This design was run with modified .lib files in place of the original ASAP7 PDK's. Gate delays, capacitances and power were changed (see the excerpt below), so these are not the results of the original ASAP7. The PDK's .lef, .gds and wire RC files are unchanged.

<file path="src/rtl/key_pkg.sv">
// Shared definitions for the multi-channel key conditioner: FSM state
// encodings and default timing constants for the 12 MHz board.
package key_pkg;

    typedef enum logic [2:0] {
        ST_IDLE         = 3'd0,
        ST_PRESS_WAIT   = 3'd1,
        ST_HELD         = 3'd2,
        ST_LONG         = 3'd3,
        ST_RELEASE_WAIT = 3'd4
    } key_fsm_e;

    localparam int DEF_N_KEYS        = 4;
    localparam int DEF_DB_CYCLES     = 240000;    // 20 ms at 12 MHz
    localparam int DEF_LONG_CYCLES   = 12000000;  // 1 s at 12 MHz
    localparam int DEF_REPEAT_CYCLES = 2400000;   // 200 ms at 12 MHz

    function automatic int max_int(input int a, input int b);
        return (a > b) ? a : b;
    endfunction

endpackage

</file>
<file path="src/rtl/key_debounce_ch.sv">
// One key channel: 2-FF synchroniser, debounce/long-press FSM with its
// counters, and registered one-cycle press/release/long/repeat pulses.
module key_debounce_ch
    import key_pkg::*;
#(
    parameter int ACTIVE_LOW    = 1,
    parameter int DB_CYCLES     = DEF_DB_CYCLES,
    parameter int LONG_CYCLES   = DEF_LONG_CYCLES,
    parameter int REPEAT_EN     = 1,
    parameter int REPEAT_CYCLES = DEF_REPEAT_CYCLES
) (
    input  logic clk,
    input  logic rst,
    input  logic key_raw,
    output logic key_state,
    output logic press_pulse,
    output logic release_pulse,
    output logic long_pulse,
    output logic repeat_pulse
);

    localparam int CNT_W  = $clog2(max_int(DB_CYCLES, LONG_CYCLES) + 1);
    localparam int RCNT_W = $clog2(REPEAT_CYCLES);

    localparam logic [CNT_W-1:0]  DB_LAST   = CNT_W'(DB_CYCLES - 1);
    localparam logic [CNT_W-1:0]  LONG_LAST = CNT_W'(LONG_CYCLES - 1);
    localparam logic [RCNT_W-1:0] REP_LAST  = RCNT_W'(REPEAT_CYCLES - 1);

    // Raw level of a key that is not pressed
    localparam logic RELEASED_RAW = (ACTIVE_LOW != 0);

    logic              sync1;
    logic              sync2;
    logic              ks;
    key_fsm_e          state;
    logic [CNT_W-1:0]  cnt;
    logic [RCNT_W-1:0] rcnt;

    // Two-stage synchroniser, parked at the released level during reset
    always_ff @(posedge clk or negedge rst) begin
        if (!rst) begin
            sync1 <= RELEASED_RAW;
            sync2 <= RELEASED_RAW;
        end else begin
            sync1 <= key_raw;
            sync2 <= sync1;
        end
    end

    // Normalised level: 1 means pressed whatever the board polarity
    assign ks = (ACTIVE_LOW != 0) ? ~sync2 : sync2;

    // Debounce / hold FSM with registered level and pulse outputs
    always_ff @(posedge clk or negedge rst) begin
        if (!rst) begin
            state         <= ST_IDLE;
            cnt           <= '0;
            rcnt          <= '0;
            key_state     <= 1'b0;
            press_pulse   <= 1'b0;
            release_pulse <= 1'b0;
            long_pulse    <= 1'b0;
            repeat_pulse  <= 1'b0;
        end else begin
            press_pulse   <= 1'b0;
            release_pulse <= 1'b0;
            long_pulse    <= 1'b0;
            repeat_pulse  <= 1'b0;
            case (state)
                ST_IDLE: begin
                    if (ks) begin
                        state <= ST_PRESS_WAIT;
                        cnt   <= '0;
                    end
                end
                ST_PRESS_WAIT: begin
                    if (!ks) begin
                        state <= ST_IDLE;
                    end else if (cnt == DB_LAST) begin
                        state       <= ST_HELD;
                        cnt         <= '0;
                        press_pulse <= 1'b1;
                        key_state   <= 1'b1;
                    end else begin
                        cnt <= cnt + CNT_W'(1);
                    end
                end
                ST_HELD: begin
                    if (!ks) begin
                        state <= ST_RELEASE_WAIT;
                        cnt   <= '0;
                    end else if (cnt == LONG_LAST) begin
                        state      <= ST_LONG;
                        long_pulse <= 1'b1;
                        rcnt       <= '0;
                    end else begin
                        cnt <= cnt + CNT_W'(1);
                    end
                end
                ST_LONG: begin
                    if (!ks) begin
                        state <= ST_RELEASE_WAIT;
                        cnt   <= '0;
                    end else if (REPEAT_EN != 0) begin
                        if (rcnt == REP_LAST) begin
                            rcnt         <= '0;
                            repeat_pulse <= 1'b1;
                        end else begin
                            rcnt <= rcnt + RCNT_W'(1);
                        end
                    end
                end
                ST_RELEASE_WAIT: begin
                    if (ks) begin
                        state <= ST_HELD;
                        cnt   <= '0;
                    end else if (cnt == DB_LAST) begin
                        state         <= ST_IDLE;
                        release_pulse <= 1'b1;
                        key_state     <= 1'b0;
                    end else begin
                        cnt <= cnt + CNT_W'(1);
                    end
                end
                default: begin
                    state     <= ST_IDLE;
                    cnt       <= '0;
                    key_state <= 1'b0;
                end
            endcase
        end
    end

endmodule

</file>
<file path="src/rtl/key_debounce_multi.sv">
// Multi-channel push-button conditioner: N_KEYS independent copies of the
// single-channel debouncer sharing one clock and reset.
module key_debounce_multi
    import key_pkg::*;
#(
    parameter int N_KEYS        = DEF_N_KEYS,
    parameter int ACTIVE_LOW    = 1,
    parameter int DB_CYCLES     = DEF_DB_CYCLES,
    parameter int LONG_CYCLES   = DEF_LONG_CYCLES,
    parameter int REPEAT_EN     = 1,
    parameter int REPEAT_CYCLES = DEF_REPEAT_CYCLES
) (
    input  logic              clk,
    input  logic              rst,
    input  logic [N_KEYS-1:0] key_in,
    output logic [N_KEYS-1:0] key_state,
    output logic [N_KEYS-1:0] press_pulse,
    output logic [N_KEYS-1:0] release_pulse,
    output logic [N_KEYS-1:0] long_pulse,
    output logic [N_KEYS-1:0] repeat_pulse
);

    for (genvar i = 0; i < N_KEYS; i++) begin : g_ch
        key_debounce_ch #(
            .ACTIVE_LOW   (ACTIVE_LOW),
            .DB_CYCLES    (DB_CYCLES),
            .LONG_CYCLES  (LONG_CYCLES),
            .REPEAT_EN    (REPEAT_EN),
            .REPEAT_CYCLES(REPEAT_CYCLES)
        ) u_ch (
            .clk          (clk),
            .rst          (rst),
            .key_raw      (key_in[i]),
            .key_state    (key_state[i]),
            .press_pulse  (press_pulse[i]),
            .release_pulse(release_pulse[i]),
            .long_pulse   (long_pulse[i]),
            .repeat_pulse (repeat_pulse[i])
        );
    end

endmodule

</file>
<file path="config.mk">
export PLATFORM = asap7
export DESIGN_NAME = key_debounce_multi
export DESIGN_NICKNAME = d
export VERILOG_FILES = /design/src/rtl/key_pkg.sv /design/src/rtl/key_debounce_ch.sv /design/src/rtl/key_debounce_multi.sv
export SDC_FILE = /design/constraint.sdc
export NUM_CORES = 1
export LEC_CHECK = 0
export BUFFER_PORTS_ARGS = -buffer_cell BUFx2_ASAP7_75t_R
export CAP_MARGIN = 5
export CELL_PAD_IN_SITES_DETAIL_PLACEMENT = 1
export CELL_PAD_IN_SITES_GLOBAL_PLACEMENT = 1
export CORE_MARGIN = 1
export CORE_UTILIZATION = 35
export CORNER = TC
export CTS_CLUSTER_DIAMETER = 5
export DETAILED_ROUTE_END_ITERATION = 10
export GPL_ROUTABILITY_DRIVEN = 0
export HOLD_SLACK_MARGIN = 2.0
export MAX_ROUTING_LAYER = M5
export PLACE_DENSITY_LB_ADDON = 0.08
export RECOVER_POWER = 50
export REMOVE_ABC_BUFFERS = 1
export SLEW_MARGIN = 20
export SYNTH_ARGS = -nofsm -noshare
export SYNTH_HDL_FRONTEND = slang
export SYNTH_SLANG_ARGS = --single-unit
export TC_NLDM_LIB_FILES = /design/modified/asap7sc7p5t_AO_RVT_TT_nldm_211120.lib /design/modified/asap7sc7p5t_INVBUF_RVT_TT_nldm_220122.lib /design/modified/asap7sc7p5t_OA_RVT_TT_nldm_211120.lib /design/modified/asap7sc7p5t_SIMPLE_RVT_TT_nldm_211120.lib /design/modified/asap7sc7p5t_SEQ_RVT_TT_nldm_220123.lib
</file>
<file path="constraint.sdc">
# times in ps, capacitances in fF
create_clock -name clk -period 1210 [get_ports clk]
set_clock_uncertainty 15 [all_clocks]
set_input_delay 0 -clock clk [delete_from_list [all_inputs] [get_ports clk]]
set_output_delay 0 -clock clk [all_outputs]
set_load 3 [all_outputs]
</file>
<file path="asap7_excerpts/config.mk">
# Some lines of asap7/config.mk
# A value set with ?= is a default, which the design's own settings replace.
export DONT_USE_CELLS          = *x1p*_ASAP7* *xp*_ASAP7*
export DONT_USE_CELLS          += SDF* ICG*
export IO_PLACER_H             ?= M4
export IO_PLACER_V             ?= M5
export PLACE_DENSITY ?= 0.60
export MIN_ROUTING_LAYER       ?= M2
export MIN_CLK_ROUTING_LAYER   ?= M4
export MAX_ROUTING_LAYER       ?= M7
</file>
<file path="asap7_excerpts/tech.lef">
# Some lines of asap7/lef/asap7_tech_1x_201209.lef
LAYER M2
  TYPE ROUTING ;
  DIRECTION HORIZONTAL ;
  WIDTH 0.018 ;
  PITCH 0.045 0.036 ;
END M2
LAYER M3
  TYPE ROUTING ;
  DIRECTION VERTICAL ;
  PITCH 0.036 ;
  WIDTH 0.018 ;
END M3
LAYER M4
  TYPE ROUTING ;
  DIRECTION HORIZONTAL ;
  PITCH 0.048 ;
  WIDTH 0.024 ;
END M4
LAYER M5
  TYPE ROUTING ;
  DIRECTION VERTICAL ;
  PITCH 0.048 ;
  WIDTH 0.024 ;
END M5
LAYER M6
  TYPE ROUTING ;
  DIRECTION HORIZONTAL ;
  PITCH 0.064 ;
  WIDTH 0.032 ;
END M6
LAYER M7
  TYPE ROUTING ;
  DIRECTION VERTICAL ;
  PITCH 0.064 ;
  WIDTH 0.032 ;
  TYPE ROUTING ;
  DIRECTION VERTICAL ;
END M7
# Some lines of asap7/lef/asap7sc7p5t_28_R_1x_220121a.lef
SITE asap7sc7p5t
  CLASS CORE ;
  SIZE 0.054 BY 0.270 ;
END asap7sc7p5t
</file>
<file path="asap7_excerpts/setRC.tcl">
# Some lines of asap7/setRC.tcl
# kohm/um and fF/um, for estimates until the routed wires are extracted.
set_layer_rc -layer M2 -resistance 4.62311E-02 -capacitance 1.84542E-01
set_layer_rc -layer M3 -resistance 3.63251E-02 -capacitance 1.53955E-01
set_layer_rc -layer M4 -resistance 2.03083E-02 -capacitance 1.89434E-01
set_layer_rc -layer M5 -resistance 1.93005E-02 -capacitance 1.71593E-01
set_layer_rc -layer M6 -resistance 1.18619E-02 -capacitance 1.76146E-01
set_layer_rc -layer M7 -resistance 1.25311E-02 -capacitance 1.47030E-01
set_wire_rc -signal -resistance 3.23151E-02 -capacitance 1.73323E-01
set_wire_rc -clock -resistance 5.13971E-02 -capacitance 1.44549E-01
</file>
<file path="asap7_excerpts/modified/cells.lib">
/* modified .lib (not the original values) */
/* Excerpt of the modified library that the flow read. Cells: for some kinds of gate, the type with
   the most instances after synthesis (run 1). Some cells of the worst setup path after layout (run
   1) are included. Delay tables are given for some arcs of that path, cut to the rows and columns
   near its slews and loads. Where several tables fit an arc's edges, the slowest sets its delay;
   tables that set no delay on this path are left out. Further tables are examples, with their first
   few index points only. All files have the units and conditions of the first. Other cells,
   attributes and tables are omitted. */
/* /design/modified/asap7sc7p5t_AO_RVT_TT_nldm_211120.lib (modified) */
library (asap7sc7p5t_AO_RVT_TT_nldm_211120) {
  delay_model : table_lookup;
  capacitive_load_unit (1,ff);
  leakage_power_unit : "1pW";
  time_unit : "1ps";
  voltage_unit : "1V";
  input_threshold_pct_fall : 50;
  input_threshold_pct_rise : 50;
  nom_voltage : 0.7;
  output_threshold_pct_fall : 50;
  output_threshold_pct_rise : 50;
  slew_lower_threshold_pct_fall : 10;
  slew_lower_threshold_pct_rise : 10;
  slew_upper_threshold_pct_fall : 90;
  slew_upper_threshold_pct_rise : 90;
  lu_table_template (delay_template_7x7_x1) {
    variable_1 : input_net_transition;
    variable_2 : total_output_net_capacitance;
  }
  cell (AO21x1_ASAP7_75t_R) {
    area : 0.08748;
    leakage_power () {
      value : 256.013;
    }
    pin (Y) {
      direction : output;
      function : "(A1 * A2) + (B)";
      timing () {
        related_pin : "B";
        timing_sense : positive_unate;
        timing_type : combinational;
        when : "(!A1 * A2)";
        cell_fall (delay_template_7x7_x1) {
          index_1 ("20, 40, 80, 160");
          index_2 ("5.76, 11.52, 23.04");
          values ( \
            "64.7607, 93.3344, 150.125", \
            "71.6935, 100.3, 157.06", \
            "81.8289, 110.696, 167.509", \
            "96.498, 125.334, 182.405" \
          );
        }
      }
    }
    pin (A1) {
      direction : input;
      capacitance : 0.43926;
      rise_capacitance : 0.43926;
      fall_capacitance : 0.432508;
    }
    pin (A2) {
      direction : input;
      capacitance : 0.450316;
      rise_capacitance : 0.450316;
      fall_capacitance : 0.449992;
    }
    pin (B) {
      direction : input;
      capacitance : 0.450882;
      rise_capacitance : 0.445963;
      fall_capacitance : 0.450882;
    }
  }
}
/* /design/modified/asap7sc7p5t_INVBUF_RVT_TT_nldm_220122.lib (modified) */
library (asap7sc7p5t_INVBUF_RVT_TT_nldm_211120) {
  lu_table_template (delay_template_7x7_x1) {
    variable_1 : input_net_transition;
    variable_2 : total_output_net_capacitance;
  }
  cell (BUFx2_ASAP7_75t_R) {
    area : 0.0729;
    leakage_power () {
      value : 158.254;
    }
    pin (Y) {
      direction : output;
      function : "A";
      timing () {
        related_pin : "A";
        timing_sense : positive_unate;
        timing_type : combinational;
        cell_rise (delay_template_7x7_x1) {
          index_1 ("5, 10");
          index_2 ("1.44, 2.88");
          values ( \
            "16.9677, 20.2898", \
            "18.7488, 22.0011" \
          );
        }
      }
    }
    pin (A) {
      direction : input;
      capacitance : 0.523593;
      rise_capacitance : 0.523593;
      fall_capacitance : 0.523545;
    }
  }
  cell (INVx1_ASAP7_75t_R) {
    area : 0.04374;
    leakage_power () {
      value : 52.6936;
    }
    pin (Y) {
      direction : output;
      function : "!A";
      timing () {
        related_pin : "A";
        timing_sense : negative_unate;
        timing_type : combinational;
        cell_rise (delay_template_7x7_x1) {
          index_1 ("5, 10");
          index_2 ("0.72, 1.44, 2.88");
          values ( \
            "7.66694, 10.9238, 17.2888", \
            "9.65629, 12.8936, 19.2173" \
          );
        }
      }
    }
    pin (A) {
      direction : input;
      capacitance : 0.570334;
      rise_capacitance : 0.570334;
      fall_capacitance : 0.570075;
    }
  }
}
/* /design/modified/asap7sc7p5t_OA_RVT_TT_nldm_211120.lib (modified) */
library (asap7sc7p5t_OA_RVT_TT_nldm_211120) {
  lu_table_template (delay_template_7x7_x1) {
    variable_1 : input_net_transition;
    variable_2 : total_output_net_capacitance;
  }
  cell (OA211x2_ASAP7_75t_R) {
    area : 0.11664;
    pin (Y) {
      direction : output;
      function : "(A1 * B * C) + (A2 * B * C)";
      timing () {
        related_pin : "C";
        timing_sense : positive_unate;
        timing_type : combinational;
        when : "(A1 * A2 * B)";
        cell_fall (delay_template_7x7_x1) {
          index_1 ("40, 80");
          index_2 ("1.44, 2.88, 5.76");
          values ( \
            "52.2627, 56.5342, 63.3062", \
            "67.2959, 71.6369, 78.4209" \
          );
        }
      }
    }
    pin (A1) {
      direction : input;
      capacitance : 0.463687;
      rise_capacitance : 0.458967;
      fall_capacitance : 0.463687;
    }
    pin (A2) {
      direction : input;
      capacitance : 0.491063;
      rise_capacitance : 0.490818;
      fall_capacitance : 0.491063;
    }
    pin (B) {
      direction : input;
      capacitance : 0.374121;
      rise_capacitance : 0.374121;
      fall_capacitance : 0.368172;
    }
    pin (C) {
      direction : input;
      capacitance : 0.384231;
      rise_capacitance : 0.384231;
      fall_capacitance : 0.376063;
    }
  }
  cell (OAI21x1_ASAP7_75t_R) {
    area : 0.11664;
    leakage_power () {
      value : 191.916;
    }
    pin (Y) {
      direction : output;
      function : "(!A1 * !A2) + (!B)";
    }
    pin (A1) {
      direction : input;
      capacitance : 1.05678;
      rise_capacitance : 1.05678;
      fall_capacitance : 1.0422;
    }
    pin (A2) {
      direction : input;
      capacitance : 0.904872;
      rise_capacitance : 0.904872;
      fall_capacitance : 0.904801;
    }
    pin (B) {
      direction : input;
      capacitance : 1.18816;
      rise_capacitance : 1.18612;
      fall_capacitance : 1.18816;
    }
  }
}
/* /design/modified/asap7sc7p5t_SIMPLE_RVT_TT_nldm_211120.lib (modified) */
library (asap7sc7p5t_SIMPLE_RVT_TT_nldm_211120) {
  lu_table_template (delay_template_7x7_x1) {
    variable_1 : input_net_transition;
    variable_2 : total_output_net_capacitance;
  }
  power_lut_template (power_template_7x7_x1) {
    variable_1 : input_transition_time;
    variable_2 : total_output_net_capacitance;
  }
  cell (AND2x2_ASAP7_75t_R) {
    area : 0.08748;
    pin (Y) {
      direction : output;
      function : "(A * B)";
      timing () {
        related_pin : "B";
        timing_sense : positive_unate;
        timing_type : combinational;
        cell_fall (delay_template_7x7_x1) {
          index_1 ("80, 160, 320");
          index_2 ("11.52, 23.04");
          values ( \
            "53.5231, 70.7738", \
            "66.1177, 83.3507", \
            "83.8847, 101.259" \
          );
        }
      }
    }
    pin (A) {
      direction : input;
      capacitance : 0.425327;
      rise_capacitance : 0.425327;
      fall_capacitance : 0.413691;
    }
    pin (B) {
      direction : input;
      capacitance : 0.463163;
      rise_capacitance : 0.462902;
      fall_capacitance : 0.463163;
    }
  }
  cell (AND3x1_ASAP7_75t_R) {
    area : 0.08748;
    leakage_power () {
      value : 133.003;
    }
    pin (Y) {
      direction : output;
      function : "(A * B * C)";
      internal_power () {
        related_pin : "C";
        rise_power (power_template_7x7_x1) {
          index_1 ("5, 10, 20");
          index_2 ("0.72, 1.44");
          values ( \
            "0.131725, 0.137471", \
            "0.127394, 0.132876", \
            "0.121008, 0.125982" \
          );
        }
      }
    }
    pin (A) {
      direction : input;
      capacitance : 0.518984;
      rise_capacitance : 0.51841;
      fall_capacitance : 0.518984;
    }
    pin (B) {
      direction : input;
      capacitance : 0.486653;
      rise_capacitance : 0.486653;
      fall_capacitance : 0.476169;
    }
    pin (C) {
      direction : input;
      capacitance : 0.486015;
      rise_capacitance : 0.486015;
      fall_capacitance : 0.474564;
    }
  }
  cell (NAND2x1_ASAP7_75t_R) {
    area : 0.08748;
    leakage_power () {
      value : 156.925;
    }
    pin (Y) {
      direction : output;
      function : "(!A) + (!B)";
      timing () {
        related_pin : "A";
        timing_sense : negative_unate;
        timing_type : combinational;
        cell_rise (delay_template_7x7_x1) {
          index_1 ("5, 10, 20");
          index_2 ("0.72, 1.44, 2.88");
          values ( \
            "10.7922, 13.875, 19.8877", \
            "12.5762, 15.7602, 21.7528", \
            "16.3807, 19.5047, 25.5716" \
          );
        }
      }
    }
    pin (A) {
      direction : input;
      capacitance : 0.752539;
      rise_capacitance : 0.752539;
      fall_capacitance : 0.725018;
    }
    pin (B) {
      direction : input;
      capacitance : 0.752652;
      rise_capacitance : 0.751521;
      fall_capacitance : 0.752652;
    }
  }
  cell (NOR2x1_ASAP7_75t_R) {
    area : 0.08748;
    leakage_power () {
      value : 160.022;
    }
    pin (Y) {
      direction : output;
      function : "(!A * !B)";
      timing () {
        related_pin : "A";
        timing_sense : negative_unate;
        timing_type : combinational;
        cell_rise (delay_template_7x7_x1) {
          index_1 ("5, 10");
          index_2 ("0.72, 1.44, 2.88");
          values ( \
            "9.49606, 12.3667, 18.0219", \
            "11.0345, 13.9278, 19.6124" \
          );
        }
      }
    }
    pin (A) {
      direction : input;
      capacitance : 0.941278;
      rise_capacitance : 0.905918;
      fall_capacitance : 0.941278;
    }
    pin (B) {
      direction : input;
      capacitance : 0.956149;
      rise_capacitance : 0.956149;
      fall_capacitance : 0.953827;
    }
  }
  cell (OR3x1_ASAP7_75t_R) {
    area : 0.08748;
    leakage_power () {
      value : 142.253;
    }
    pin (Y) {
      direction : output;
      function : "(A) + (B) + (C)";
      internal_power () {
        related_pin : "C";
        rise_power (power_template_7x7_x1) {
          index_1 ("5, 10");
          index_2 ("0.72, 1.44");
          values ( \
            "0.125578, 0.130832", \
            "0.120948, 0.126104" \
          );
        }
      }
    }
    pin (A) {
      direction : input;
      capacitance : 0.508698;
      rise_capacitance : 0.508698;
      fall_capacitance : 0.506894;
    }
    pin (B) {
      direction : input;
      capacitance : 0.475633;
      rise_capacitance : 0.465899;
      fall_capacitance : 0.475633;
    }
    pin (C) {
      direction : input;
      capacitance : 0.475879;
      rise_capacitance : 0.465237;
      fall_capacitance : 0.475879;
    }
  }
  cell (OR4x1_ASAP7_75t_R) {
    area : 0.10206;
    pin (Y) {
      direction : output;
      function : "(A) + (B) + (C) + (D)";
      timing () {
        related_pin : "C";
        timing_sense : positive_unate;
        timing_type : combinational;
        cell_fall (delay_template_7x7_x1) {
          index_1 ("80, 160");
          index_2 ("5.76, 11.52, 23.04");
          values ( \
            "114.046, 145.789, 206.155", \
            "129.546, 161.781, 222.805" \
          );
        }
      }
    }
    pin (A) {
      direction : input;
      capacitance : 0.51271;
      rise_capacitance : 0.51271;
      fall_capacitance : 0.509548;
    }
    pin (B) {
      direction : input;
      capacitance : 0.474595;
      rise_capacitance : 0.465324;
      fall_capacitance : 0.474595;
    }
    pin (C) {
      direction : input;
      capacitance : 0.471088;
      rise_capacitance : 0.461845;
      fall_capacitance : 0.471088;
    }
    pin (D) {
      direction : input;
      capacitance : 0.48782;
      rise_capacitance : 0.477121;
      fall_capacitance : 0.48782;
    }
  }
  cell (OR5x1_ASAP7_75t_R) {
    area : 0.11664;
    pin (Y) {
      direction : output;
      function : "(A) + (B) + (C) + (D) + (E)";
      timing () {
        related_pin : "E";
        timing_sense : positive_unate;
        timing_type : combinational;
        cell_fall (delay_template_7x7_x1) {
          index_1 ("40, 80");
          index_2 ("5.76, 11.52");
          values ( \
            "120.5, 153.338", \
            "128.727, 161.699" \
          );
        }
      }
    }
    pin (A) {
      direction : input;
      capacitance : 0.444328;
      rise_capacitance : 0.444328;
      fall_capacitance : 0.443155;
    }
    pin (B) {
      direction : input;
      capacitance : 0.403914;
      rise_capacitance : 0.394014;
      fall_capacitance : 0.403914;
    }
    pin (C) {
      direction : input;
      capacitance : 0.402485;
      rise_capacitance : 0.392302;
      fall_capacitance : 0.402485;
    }
    pin (D) {
      direction : input;
      capacitance : 0.403027;
      rise_capacitance : 0.393055;
      fall_capacitance : 0.403027;
    }
    pin (E) {
      direction : input;
      capacitance : 0.435112;
      rise_capacitance : 0.424418;
      fall_capacitance : 0.435112;
    }
  }
  cell (TIEHIx1_ASAP7_75t_R) {
    area : 0.04374;
    leakage_power () {
      value : 1.31525;
    }
    pin (H) {
      direction : output;
      function : "1";
    }
  }
  cell (XOR2x2_ASAP7_75t_R) {
    area : 0.16038;
    leakage_power () {
      value : 512.091;
    }
    pin (Y) {
      direction : output;
      function : "(A * !B) + (!A * B)";
      timing () {
        related_pin : "A";
        timing_sense : positive_unate;
        timing_type : combinational;
        when : "!B";
        cell_rise (delay_template_7x7_x1) {
          index_1 ("5, 10");
          index_2 ("1.44, 2.88");
          values ( \
            "24.8611, 29.0774", \
            "26.163, 30.3765" \
          );
        }
      }
    }
    pin (A) {
      direction : input;
      capacitance : 0.773503;
      rise_capacitance : 0.704883;
      fall_capacitance : 0.773503;
    }
    pin (B) {
      direction : input;
      capacitance : 0.816506;
      rise_capacitance : 0.816506;
      fall_capacitance : 0.810043;
    }
  }
}
/* /design/modified/asap7sc7p5t_SEQ_RVT_TT_nldm_220123.lib (modified) */
library (asap7sc7p5t_SEQ_RVT_TT_nldm_220123) {
  lu_table_template (delay_template_7x7) {
    variable_1 : input_net_transition;
    variable_2 : total_output_net_capacitance;
  }
  power_lut_template (passive_power_template_7x1) {
    variable_1 : input_transition_time;
  }
  cell (DFFASRHQNx1_ASAP7_75t_R) {
    area : 0.37908;
    leakage_power () {
      value : 467.459;
    }
    pin (QN) {
      direction : output;
      function : "IQN";
      timing () {
        related_pin : "CLK";
        timing_sense : non_unate;
        timing_type : rising_edge;
        cell_fall (delay_template_7x7) {
          index_1 ("5, 10");
          index_2 ("2.88, 5.76, 11.52");
          values ( \
            "82.6758, 99.1937, 125.78", \
            "84.8028, 101.321, 127.913" \
          );
        }
      }
    }
    pin (CLK) {
      direction : input;
      capacitance : 0.324029;
      rise_capacitance : 0.324029;
      fall_capacitance : 0.322767;
      internal_power () {
        when : "(!D * !RESETN * !SETN * !QN)";
        rise_power (passive_power_template_7x1) {
          index_1 ("5, 10, 20");
          values ( \
            "0.357799, 0.353905, 0.347366" \
          );
        }
      }
    }
    pin (D) {
      direction : input;
      capacitance : 0.393175;
      rise_capacitance : 0.393175;
      fall_capacitance : 0.391128;
    }
    pin (RESETN) {
      direction : input;
      capacitance : 0.517853;
      rise_capacitance : 0.517853;
      fall_capacitance : 0.516127;
    }
    pin (SETN) {
      direction : input;
      capacitance : 0.755615;
      rise_capacitance : 0.754068;
      fall_capacitance : 0.755615;
    }
    ff (IQN,IQNN) {
      clear : "!SETN";
      clocked_on : "CLK";
      next_state : "!D";
      preset : "!RESETN";
    }
  }
}
</file>
(results with the modified .lib)
; ---- The excerpt's cells in the synthesized netlist (run 1)
[synth_cells_by_type]
columns = cell, n, area_um2
row1 = DFFASRHQNx1, 224, 84.914
row2 = INVx1, 122, 5.336
row3 = OR3x1, 109, 9.535
row4 = AND3x1, 104, 9.098
row5 = BUFx2, 98, 7.144
row6 = AND2x2, 72, 6.299
row7 = OR4x1, 71, 7.246
row8 = NAND2x1, 69, 6.036
row9 = OAI21x1, 59, 6.882
row10 = AO21x1, 57, 4.986
row11 = NOR2x1, 37, 3.237
row12 = OR5x1, 33, 3.849
row13 = XOR2x2, 32, 5.132
row14 = OA211x2, 22, 2.566
row15 = TIEHIx1, 1, 0.044
row16 = types not in the excerpt (20), 190, 22.307
row17 = total, 1300, 184.612

; ---- Worst setup path after layout (run 1), arc by arc
; Loads are pin plus wire capacitance. Wire resistance can move a delay away from a plain table lookup.
[layout_path_start]
kind = flip-flop to flip-flop
launch_clk_at_ps = 93.9
[layout_arcs]
columns = cell, arc, edges, wire_delay_in_ps, input_transition_ps, fanout, load_cap_fF, cell_delay_ps
row1 = DFFASRHQNx1, CLK->QN, rise->fall, 0.0, 9.7, 6, 4.13, 91.7
row2 = OR4x1, B->Y, fall->fall, 0.3, 58.9, 6, 4.38, 99.4
row3 = OR5x1, E->Y, fall->fall, 0.5, 65.8, 10, 6.90, 131.7
row4 = OR4x1, C->Y, fall->fall, 0.7, 97.2, 16, 10.51, 142.3
row5 = AND2x2, B->Y, fall->fall, 2.3, 135.8, 20, 17.37, 69.7
row6 = AO21x1, B->Y, fall->fall, 2.7, 63.8, 10, 6.67, 81.7
row7 = OA211x2, C->Y, fall->fall, 1.0, 79.3, 1, 0.50, 64.2
[layout_path_end]
arrival_ps = 782.2
required_time_ps = 1273.9
slack_ps = 491.8

(results with the modified .lib)
==> impl_metrics.env, run 1 <==
export IMPL_clk_latency_ps=95
export IMPL_syn_inst=1300
export IMPL_die_width_um=25.0
export IMPL_clockBufferDepth=3
export IMPL_peakVddDrop_uv=936
export IMPL_grt_max_degree=114
export IMPL_required_ps=1274
export IMPL_synth_fa_ha_area_frac=0
export IMPL_critical_path_endpoint_type="flip-flop"
export IMPL_synthArstFlopShare=1.00
export IMPL_drc_errors=0
export IMPL_arrival_ps=782
export IMPL_slew_viol_final=114
export IMPL_synthXorXnorAreaFrac=0.0374
export IMPL_fp_row_count=84
export IMPL_critical_path_class="reg2reg"
export IMPL_postLayoutSetupSlackWorst_ps=492
export IMPL_status="finished, violations left"
export IMPL_final_area_um2=216
export IMPL_synth_seq_area_share=0.460
export IMPL_clock_fmax_ghz=1.39
export IMPL_ys_flop_type="DFFASRHQNx1"
export IMPL_powerDensity_nw_per_um2=3000
export IMPL_yosys_warnings=1
export IMPL_n_antenna_cell=0
export IMPL_power_leakage_uw=0.241
export IMPL_avgSynthCellArea_um2=0.142
export IMPL_areaGrowthSynthToFinish_pct=17.3
export IMPL_synthSimpleGateAreaFrac=0.299
export IMPL_io_pins=26
export IMPL_period_minus_slack_ps=718
export IMPL_drt_vias_per_instance=7.12
export IMPL_floorplan_die_area_um2=623
export IMPL_postCtsSetupBuffers=0
export IMPL_grtUsageTotal=0.0934
export IMPL_fin_crit_sh=0.594
export IMPL_setup_viol=0
export IMPL_num_vias=12400
export IMPL_pre_cts_slack_ps=503
export IMPL_die_y_um=25.0
export IMPL_slew_limit_headroom=-0.340
export IMPL_start_util=0.356
export IMPL_fin_nets=1544
export IMPL_synth_seq_cells=224
export IMPL_synth_area_um2=185
export IMPL_drt_total_wl_um=3610
export IMPL_final_core_util=0.417
export IMPL_ys_types=35
export IMPL_numCtsBuffers=45
export IMPL_dp_final_hpwl_um=2380
export IMPL_port_buffers=25
export IMPL_grt_pass1_vias=12000
export IMPL_maxCapViolations=0
export IMPL_overflow=0
export IMPL_violations="max-slew violations"
export IMPL_path_clk_slew_ps=10
export IMPL_synth_comb_area_leader="simple AND/OR/NAND/NOR gates"
export IMPL_clock_sinks=224
export IMPL_coreArea_um2=519
export IMPL_root_buffer="BUFx8"
export IMPL_drtIter0Drc=367
export IMPL_avgRoutedWirePerCell_um=2.08
export IMPL_rsz0062_at_grt="no"
export IMPL_synth_compound_gate_area_share=0.136
export IMPL_hold_path_class="in2reg"
export IMPL_power_uw=650
export IMPL_drive_gt1_frac=0.231
export IMPL_path_max_fanout=20
export IMPL_htreeDepth=2
export IMPL_postRouteAntennaNets=0
export IMPL_worst_pin_slew_ps=429
export IMPL_place_area_um2=194
export IMPL_grt_pass1_wl_um=5950
export IMPL_setup_worst_path_start_class="flip-flop"
export IMPL_first_pass_iters=3
export IMPL_cts_tree="built"
export IMPL_tns_ps=0
export IMPL_hold_violations=0
[layer usage]
layer | part of all wire | wire, µm | up-vias | GRT usage
M1 | - | - | 4816 | -
M2 | 0.43 | 1560 | 7213 | 0.173
M3 | 0.49 | 1780 | 276 | 0.142
M4 | 0.049 | 177 | 91 | 0.0171
M5 | 0.026 | 93 | 0 | 0.0183
M6 | 0 | 0 | 0 | -
M7 | 0 | 0 | - | -
[cells in the final DEF (no fill, tap or decap), types with 4 or more instances in the layout]
cell / instances
DFFASRHQNx1: 224
TIEHIx1: 224
INVx1: 122
OR3x1: 109
AND3x1: 104
AND2x2: 72
OR4x1: 71
NAND2x1: 69
BUFx2: 65
OAI21x1: 59
AO21x1: 57
OR2x2: 46
BUFx16f: 44
NOR2x1: 37
OR5x1: 33
XOR2x2: 32
OA21x2: 29
OA211x2: 22
AND4x1: 21
AND5x1: 15
AOI21x1: 15
AO32x1: 14
XNOR2x2: 10
BUFx10: 9
NOR3x1: 7
NAND3x1: 5
OAI22x1: 5
AOI22x1: 5
BUFx8: 5
INVx3: 5
AOI211x1: 4
AO221x1: 4
INVx4: 4
BUFx4f: 4
[report_power, final]
part	internal [µW]	total, µW	switching (µW)	leakage [µW]
registers	172	176	3.78	0.0519
clock network	331	450	120	0.0341
logic	7.96	23.4	15.2	0.155
total	511	650	139	0.241
[final cells by class]
type,instances,area [µm²]
flip-flops and latches,224,84.9
clock buffers,66,17.7
fillers,3141,303
inverters,122,5.34
clock inverters,15,1.78
repair buffers,67,4.94
multi-input cells,854,87.1
tie cells,224,9.80
well taps,168,4.90
[stage by stage]
step / cells / hold WS (ps)
after detailed placement: 1621 / -12.2
after CTS: 1740 / 3.45
final: 1740 / 7.91
after global routing: 1740 / 5.97
after floorplan: 1424 / -47.8
after global placement: 1621 / -12.3
[cell usage after synthesis (7+ instances only)]
master / instances / area (µm²)
AND5x1: 15 / 1.75
OAI21x1: 59 / 6.88
DFFASRHQNx1: 224 / 84.9
XNOR2x2: 10 / 1.60
AO21x1: 57 / 4.99
NOR2x1: 37 / 3.24
INVx1: 122 / 5.34
OA21x2: 29 / 2.96
XOR2x2: 32 / 5.13
OA211x2: 22 / 2.57
OR5x1: 33 / 3.85
OR4x1: 71 / 7.25
OR2x2: 46 / 4.02
AO32x1: 14 / 1.63
NAND2x1: 69 / 6.04
OR3x1: 109 / 9.54
AND3x1: 104 / 9.10
AOI21x1: 15 / 1.75
BUFx2: 98 / 7.14
AND4x1: 21 / 2.14
NOR3x1: 7 / 1.12
AND2x2: 72 / 6.30
[worst max-delay path: stages (launching register included)]
cell         delay [ps]
DFFASRHQNx1          92
OR4x1                99
OR5x1               132
OR4x1               142
AND2x2               70
AO21x1               82
OA211x2              64
[path summary, 6_finish.rpt]
check                      depth (start not counted)                 from  slack [ps]               endpoint
setup / recovery                                   6  g_ch[2].u_ch.cnt[1]         492  g_ch[2].u_ch.rcnt[18]
hold / removal                                     8            key_in[1]           8     g_ch[1].u_ch.sync1
setup reg to reg                                   6  g_ch[2].u_ch.cnt[1]         492  g_ch[2].u_ch.rcnt[18]
hold reg to reg                                    1   g_ch[3].u_ch.sync1          38     g_ch[3].u_ch.sync2
max in group asynchronous                          8                  rst         804     g_ch[1].u_ch.sync2
min in group asynchronous                          7                  rst          12   g_ch[3].u_ch.cnt[18]
[registers in the layout (all words and copies together), names as in the netlist]
| register | flops |
|---|---|
| g_ch.u_ch.cnt | 96 |
| g_ch.u_ch.key_state | 4 |
| g_ch.u_ch.long_pulse | 4 |
| g_ch.u_ch.sync1 | 4 |
| g_ch.u_ch.repeat_pulse | 4 |
| g_ch.u_ch.state | 12 |
| g_ch.u_ch.sync2 | 4 |
| g_ch.u_ch.release_pulse | 4 |
| g_ch.u_ch.press_pulse | 4 |
| g_ch.u_ch.rcnt | 88 |
[kinds of logic (layout without fill, tap and decap cells)]
kind of cell	Yosys count	in the layout
flops	224	224
simple gates	589	589
buf+inv	221	270
compound gates	222	222
other cells	1	224
xor+xnor	43	43
[repair_timing]
| item | CTS | global route |
|---|---|---|
| hold buffers | 38 | 0 |
| resized for setup | 0 | 0 |
| endpoints found under the hold margin | 226 | 0 |
(Power assumes the default switching activity.)
==> run 2, diff against run 1 <==
- clock period: 1210 -> 640 ps (I/O delays scaled with it)
(results with the modified .lib)
==> run 2 against run 1 <==
- the run still ends with max-slew violations unresolved
- largest power group unchanged
- die area stayed put
- critical path depth is 1 higher
- first-iteration DRC count is 23% lower
- critical endpoint is now g_ch[2].u_ch.rcnt[8]
- hold slack worse by 1.4 ps
- total power is 90% higher
- sequential power is 89% higher
==> impl_metrics.env, run 2 (same netlist as run 1, synthesis figures left out) <==
export IMPL_peakVddDrop_uv=1900
export IMPL_cpPeakStageDelay_ps=107
export IMPL_clock_sinks=224
export IMPL_clk_latency_ps=95
export IMPL_postLayoutSetupSlackWorst_ps=31.6
export IMPL_path_clk_slew_ps=9
export IMPL_critical_path_class="reg2reg"
export IMPL_floorplan_die_area_um2=623
export IMPL_coreArea_um2=519
export IMPL_grt_pass1_wl_um=6000
export IMPL_postRouteAntennaNets=0
export IMPL_worstSetupStartpoint="g_ch[2].u_ch.cnt[21]"
export IMPL_drt_m2_wl_um=1590
export IMPL_start_util=0.356
export IMPL_drt_total_wl_um=3630
export IMPL_num_vias=12600
export IMPL_setup_viol=0
export IMPL_areaGrowthSynthToFinish_pct=18.6
export IMPL_final_area_um2=219
export IMPL_rr_endpoint="g_ch[2].u_ch.rcnt[8]"
export IMPL_drt_vias_per_instance=7.12
export IMPL_highest_layer="M5"
export IMPL_reg2reg_from="g_ch[2].u_ch.cnt[21]"
export IMPL_period_minus_slack_ps=608
export IMPL_wl_m4_um=146
export IMPL_overflow=0
export IMPL_slew_limit_headroom=-0.163
export IMPL_root_buffer="BUFx8"
export IMPL_crit_end="g_ch[2].u_ch.rcnt[8]"
export IMPL_fp_row_count=84
export IMPL_wl_m3_um=1790
export IMPL_violations="max-slew violations"
export IMPL_status="finished, violations left"
export IMPL_layout_common_cells="DFFASRHQNx1 (224), TIEHIx1 (224), INVx1 (122)"
export IMPL_postCtsSetupBuffers=0
export IMPL_io_pins=26
export IMPL_slowest_stage="OR4x1"
export IMPL_fin_crit_sh=0.951
export IMPL_fin_cells=1768
export IMPL_powerDensity_nw_per_um2=5640
export IMPL_htreeDepth=2
export IMPL_rsz0062_at_grt="no"
export IMPL_die_width_um=25.0
export IMPL_path_max_fanout=10
export IMPL_drtIter0Drc=281
export IMPL_largest_reg_flops=96
export IMPL_n_antenna_cell=0
export IMPL_pre_cts_slack_ps=36.3
export IMPL_maxCapViolations=0
export IMPL_avgRoutedWirePerCell_um=2.05
export IMPL_worstRegToRegCells=7
export IMPL_grtUsageTotal=0.0935
export IMPL_die_y_um=25.0
export IMPL_power_leakage_uw=0.247
export IMPL_tns_ps=0
export IMPL_cts_tree="built"
export IMPL_setup_worst_path_start_class="flip-flop"
export IMPL_first_pass_iters=5
export IMPL_crit_chain="OR2x2, OR5x1, OR4x1, OR4x1, AND2x2, AO21x1, OA211x2"
export IMPL_numCtsBuffers=47
export IMPL_place_area_um2=197
export IMPL_crit_path_frequent_cell="OR4x1"
export IMPL_drive_gt1_frac=0.244
export IMPL_r2r_slack_ps=32
export IMPL_slew_viol_final=99
export IMPL_fin_nets=1571
export IMPL_dp_final_hpwl_um=2450
export IMPL_arrival_ps=677
export IMPL_largestRegisters="g_ch.u_ch.cnt: 96 flops, g_ch.u_ch.rcnt: 88 flops, g_ch.u_ch.state: 12 flops"
export IMPL_placedCellCount=1647
export IMPL_drc_errors=0
export IMPL_clockBufferDepth=3
export IMPL_top_register="g_ch.u_ch.cnt"
export IMPL_critical_path_endpoint_type="flip-flop"
export IMPL_required_ps=709
export IMPL_cts_resized=0
export IMPL_hold_path_class="in2async"
export IMPL_grt_max_degree=99
export IMPL_grt_pass1_vias=12100
export IMPL_clock_fmax_ghz=1.64
export IMPL_worst_pin_slew_ps=372
export IMPL_port_buffers=25
export IMPL_ctsHoldBuffers=37
export IMPL_hold_violations=0
==> run 2: cell types whose count changed in the layout (fill, tap and decap cells not counted), sizes merged <==
| cell | before | now |
|---|---|---|
| BUF | 133 | 164 |
| INV | 136 | 133 |
==> run 2: layout make-up <==
| class | count | area [µm²] |
|---|---|---|
| clock buffers | 72 | 18.4 |
| flip-flops and latches | 224 | 84.9 |
| multi-input cells | 854 | 87.1 |
| clock inverters | 12 | 1.22 |
| tie cells | 224 | 9.80 |
| inverters | 122 | 5.34 |
| fillers | 3112 | 300 |
| well taps | 168 | 4.90 |
| repair buffers | 92 | 7.20 |
==> run 2: worst min-delay path by stage <==
stage	from	endpoint	slack, ps	cells past startpoint
4_1_cts	key_in[2]	g_ch[2].u_ch.sync1	2	8
6_report	rst	g_ch[3].u_ch.cnt[17]	7	7
3_5_place_dp	key_in[3]	g_ch[3].u_ch.sync1	-12	1
3_3_place_gp	key_in[2]	g_ch[2].u_ch.sync1	-12	1
5_1_grt	key_in[2]	g_ch[2].u_ch.sync1	6	8
2_1_floorplan	rst	g_ch[0].u_ch.sync1	-48	0
==> run 2: power breakdown <==
part | total [µW] | switching (µW) | leakage (µW) | internal (µW)
logic | 45.8 | 29.6 | 0.161 | 16.1
registers | 332 | 6.85 | 0.0519 | 325
clock network | 856 | 214 | 0.0343 | 642
total | 1230 | 251 | 0.247 | 983
==> run 2: through the flow <==
step / utilization / total power [µW] / hold WS (ps)
2_1_floorplan: - / 365 / -47.8
3_3_place_gp: 0.379 / 379 / -12.2
3_5_place_dp: 0.379 / 380 / -12.2
4_1_cts: 0.422 / 1250 / 2.12
5_1_grt: 0.421 / 1270 / 6.40
6_report: 0.421 / 1230 / 6.52
==> run 2: worst max-delay path: cells and delay by family, from the launching register on <==
family           cells  cell delay [ps]
AO/OA/AOI/OAI        2              131
AND/OR/NAND/NOR      5              364
flip-flops           1               85
==> run 2: per-layer routing <==
metal  vias to the layer above  GRT usage
M1                        4871          -
M2                        7370      0.171
M3                         259      0.144
M4                          84     0.0158
M5                           0     0.0193
M6                           0          -
M7                           -          -
==> run 3, diff against run 2 <==
- CELL_PAD_IN_SITES_DETAIL_PLACEMENT: 1 -> not set
- CELL_PAD_IN_SITES_GLOBAL_PLACEMENT: 1 -> not set
(results with the modified .lib)
==> run 3 against run 2 <==
- the run now ends clean
- critical path type unchanged
- global-route usage shrank 0.46 points
- sequential share of layout area grew 0.35 points
- highest routed layer unchanged
- die area did not move
- critical endpoint is now g_ch[0].u_ch.rcnt[21]
==> impl_metrics.env, run 3 (same netlist as run 1, synthesis figures left out) <==
export IMPL_highest_layer="M5"
export IMPL_tns_ps=0
export IMPL_coreArea_um2=519
export IMPL_worst_hold_slack_ps=10.1
export IMPL_largestRegisters="g_ch.u_ch.cnt: 96 flops, g_ch.u_ch.rcnt: 88 flops, g_ch.u_ch.state: 12 flops"
export IMPL_powerDensity_nw_per_um2=5440
export IMPL_worstRegToRegCells=7
export IMPL_fin_crit_sh=0.946
export IMPL_ctsHoldBuffers=37
export IMPL_die_width_um=25.0
export IMPL_critical_path_class="reg2reg"
export IMPL_overflow=0
export IMPL_grt_max_degree=78
export IMPL_period_minus_slack_ps=605
export IMPL_first_pass_iters=4
export IMPL_avgRoutedWirePerCell_um=1.98
export IMPL_fin_nets=1564
export IMPL_reg2reg_from="g_ch[0].u_ch.rcnt[0]"
export IMPL_io_pins=26
export IMPL_drt_vias_per_instance=7.11
export IMPL_drt_total_wl_um=3470
export IMPL_floorplan_die_area_um2=623
export IMPL_drc_errors=0
export IMPL_grt_pass1_vias=11700
export IMPL_drive_gt1_frac=0.238
export IMPL_clock_fmax_ghz=1.65
export IMPL_top_register="g_ch.u_ch.cnt"
export IMPL_setup_worst_path_start_class="flip-flop"
export IMPL_slew_limit_headroom=0.0639
export IMPL_postCtsSetupBuffers=0
export IMPL_power_leakage_uw=0.244
export IMPL_layout_common_cells="DFFASRHQNx1 (224), TIEHIx1 (224), INVx1 (122)"
export IMPL_worst_pin_slew_ps=300
export IMPL_postRouteAntennaNets=0
export IMPL_status="finished, final reports clean"
export IMPL_cpPeakStageDelay_ps=99
export IMPL_maxCapViolations=0
export IMPL_hold_path_class="in2reg"
export IMPL_r2r_slack_ps=35
export IMPL_die_y_um=25.0
export IMPL_hold_depth=8
export IMPL_areaGrowthSynthToFinish_pct=17.5
export IMPL_wl_m3_um=1690
export IMPL_hold_end="g_ch[3].u_ch.sync1"
export IMPL_largest_reg_flops=96
export IMPL_clockBufferDepth=3
export IMPL_path_max_fanout=9
export IMPL_numCtsBuffers=44
export IMPL_num_vias=12500
export IMPL_root_buffer="BUFx8"
export IMPL_cts_tree="built"
export IMPL_clk_latency_ps=91
export IMPL_grtUsageTotal=0.0889
export IMPL_n_antenna_cell=0
export IMPL_drtIter0Drc=233
export IMPL_critical_path_endpoint_type="flip-flop"
export IMPL_hold_violations=0
export IMPL_grt_pass1_wl_um=5690
export IMPL_peakVddDrop_uv=1770
export IMPL_rsz0062_at_grt="no"
export IMPL_required_ps=688
export IMPL_crit_chain="OR4x1, OR5x1, OR2x2, OR4x1, OR5x1, XNOR2x1, AND2x2"
export IMPL_drt_m2_wl_um=1500
export IMPL_arrival_ps=653
export IMPL_path_clk_slew_ps=9
export IMPL_slowest_stage="OR5x1"
export IMPL_clock_sinks=224
export IMPL_setup_viol=0
export IMPL_htreeDepth=2
export IMPL_start_util=0.356
export IMPL_dp_final_hpwl_um=2340
export IMPL_fp_row_count=84
export IMPL_slew_viol_final=0
export IMPL_min_from="key_in[3]"
export IMPL_port_buffers=25
export IMPL_rr_endpoint="g_ch[0].u_ch.rcnt[21]"
export IMPL_wl_m4_um=175
## run 3: changes by cell type in the layout (fill, tap and decap cells not counted), sizes merged
cell	before	now
BUF	164	153
CKINVDC	1	0
INV	133	132
## run 3: power breakdown
group          total [µW]  switching, µW  internal (µW)
logic                45.4           29.2           16.0
registers             332           6.82            325
clock network         803            205            598
total                1180            241            939
## run 3: worst max-delay path: cells and delay by family (launching register included)
family           cells  cell delay, ps
AND/OR/NAND/NOR      6             453
flip-flops           1              89
XOR/XNOR             1              19
## run 3: worst max-delay path by stage
stage | from | end | slack, ps
3_3_place_gp | g_ch[1].u_ch.cnt[4] | g_ch[1].u_ch.rcnt[7] | 47
3_5_place_dp | g_ch[0].u_ch.rcnt[0] | g_ch[0].u_ch.rcnt[21] | 44
4_1_cts | g_ch[0].u_ch.rcnt[0] | g_ch[0].u_ch.rcnt[21] | 36
5_1_grt | g_ch[0].u_ch.rcnt[0] | g_ch[0].u_ch.rcnt[21] | 19
6_report | g_ch[0].u_ch.rcnt[0] | g_ch[0].u_ch.rcnt[21] | 35
2_1_floorplan | g_ch[2].u_ch.cnt[1] | g_ch[2].u_ch.rcnt[18] | 11
## run 3: per-stage QoR
stage               std cells  cell area [µm²]  total power [µW]  utilization  worst slack [ps]
floorplan                1424              187               365            -              10.7
global placement         1643              196               379        0.378              46.8
detailed placement       1643              196               379        0.378              44.1
CTS                      1755              217              1190        0.418              36.5
global route             1755              217              1220        0.418              18.7
finish                   1755              217              1180        0.418              34.6
## run 3: routing by layer
| metal | up-vias | track usage |
|---|---|---|
| M1 | 4851 | - |
| M2 | 7176 | 0.162 |
| M3 | 349 | 0.135 |
| M4 | 95 | 0.0165 |
| M5 | 0 | 0.0198 |
| M6 | 0 | - |
| M7 | - | - |
## run 3: area by class of cell
| cell class | count | area, µm² |
|---|---|---|
| Fill cell | 2605 | 302 |
| Multi-Input combinational cell | 854 | 87.1 |
| Sequential cell | 224 | 84.9 |
| Clock buffer | 65 | 17.1 |
| Tie cell | 224 | 9.80 |
| Timing Repair Buffer | 88 | 6.82 |
| Inverter | 122 | 5.34 |
| Tap cell | 168 | 4.90 |
| Clock inverter | 10 | 0.889 |
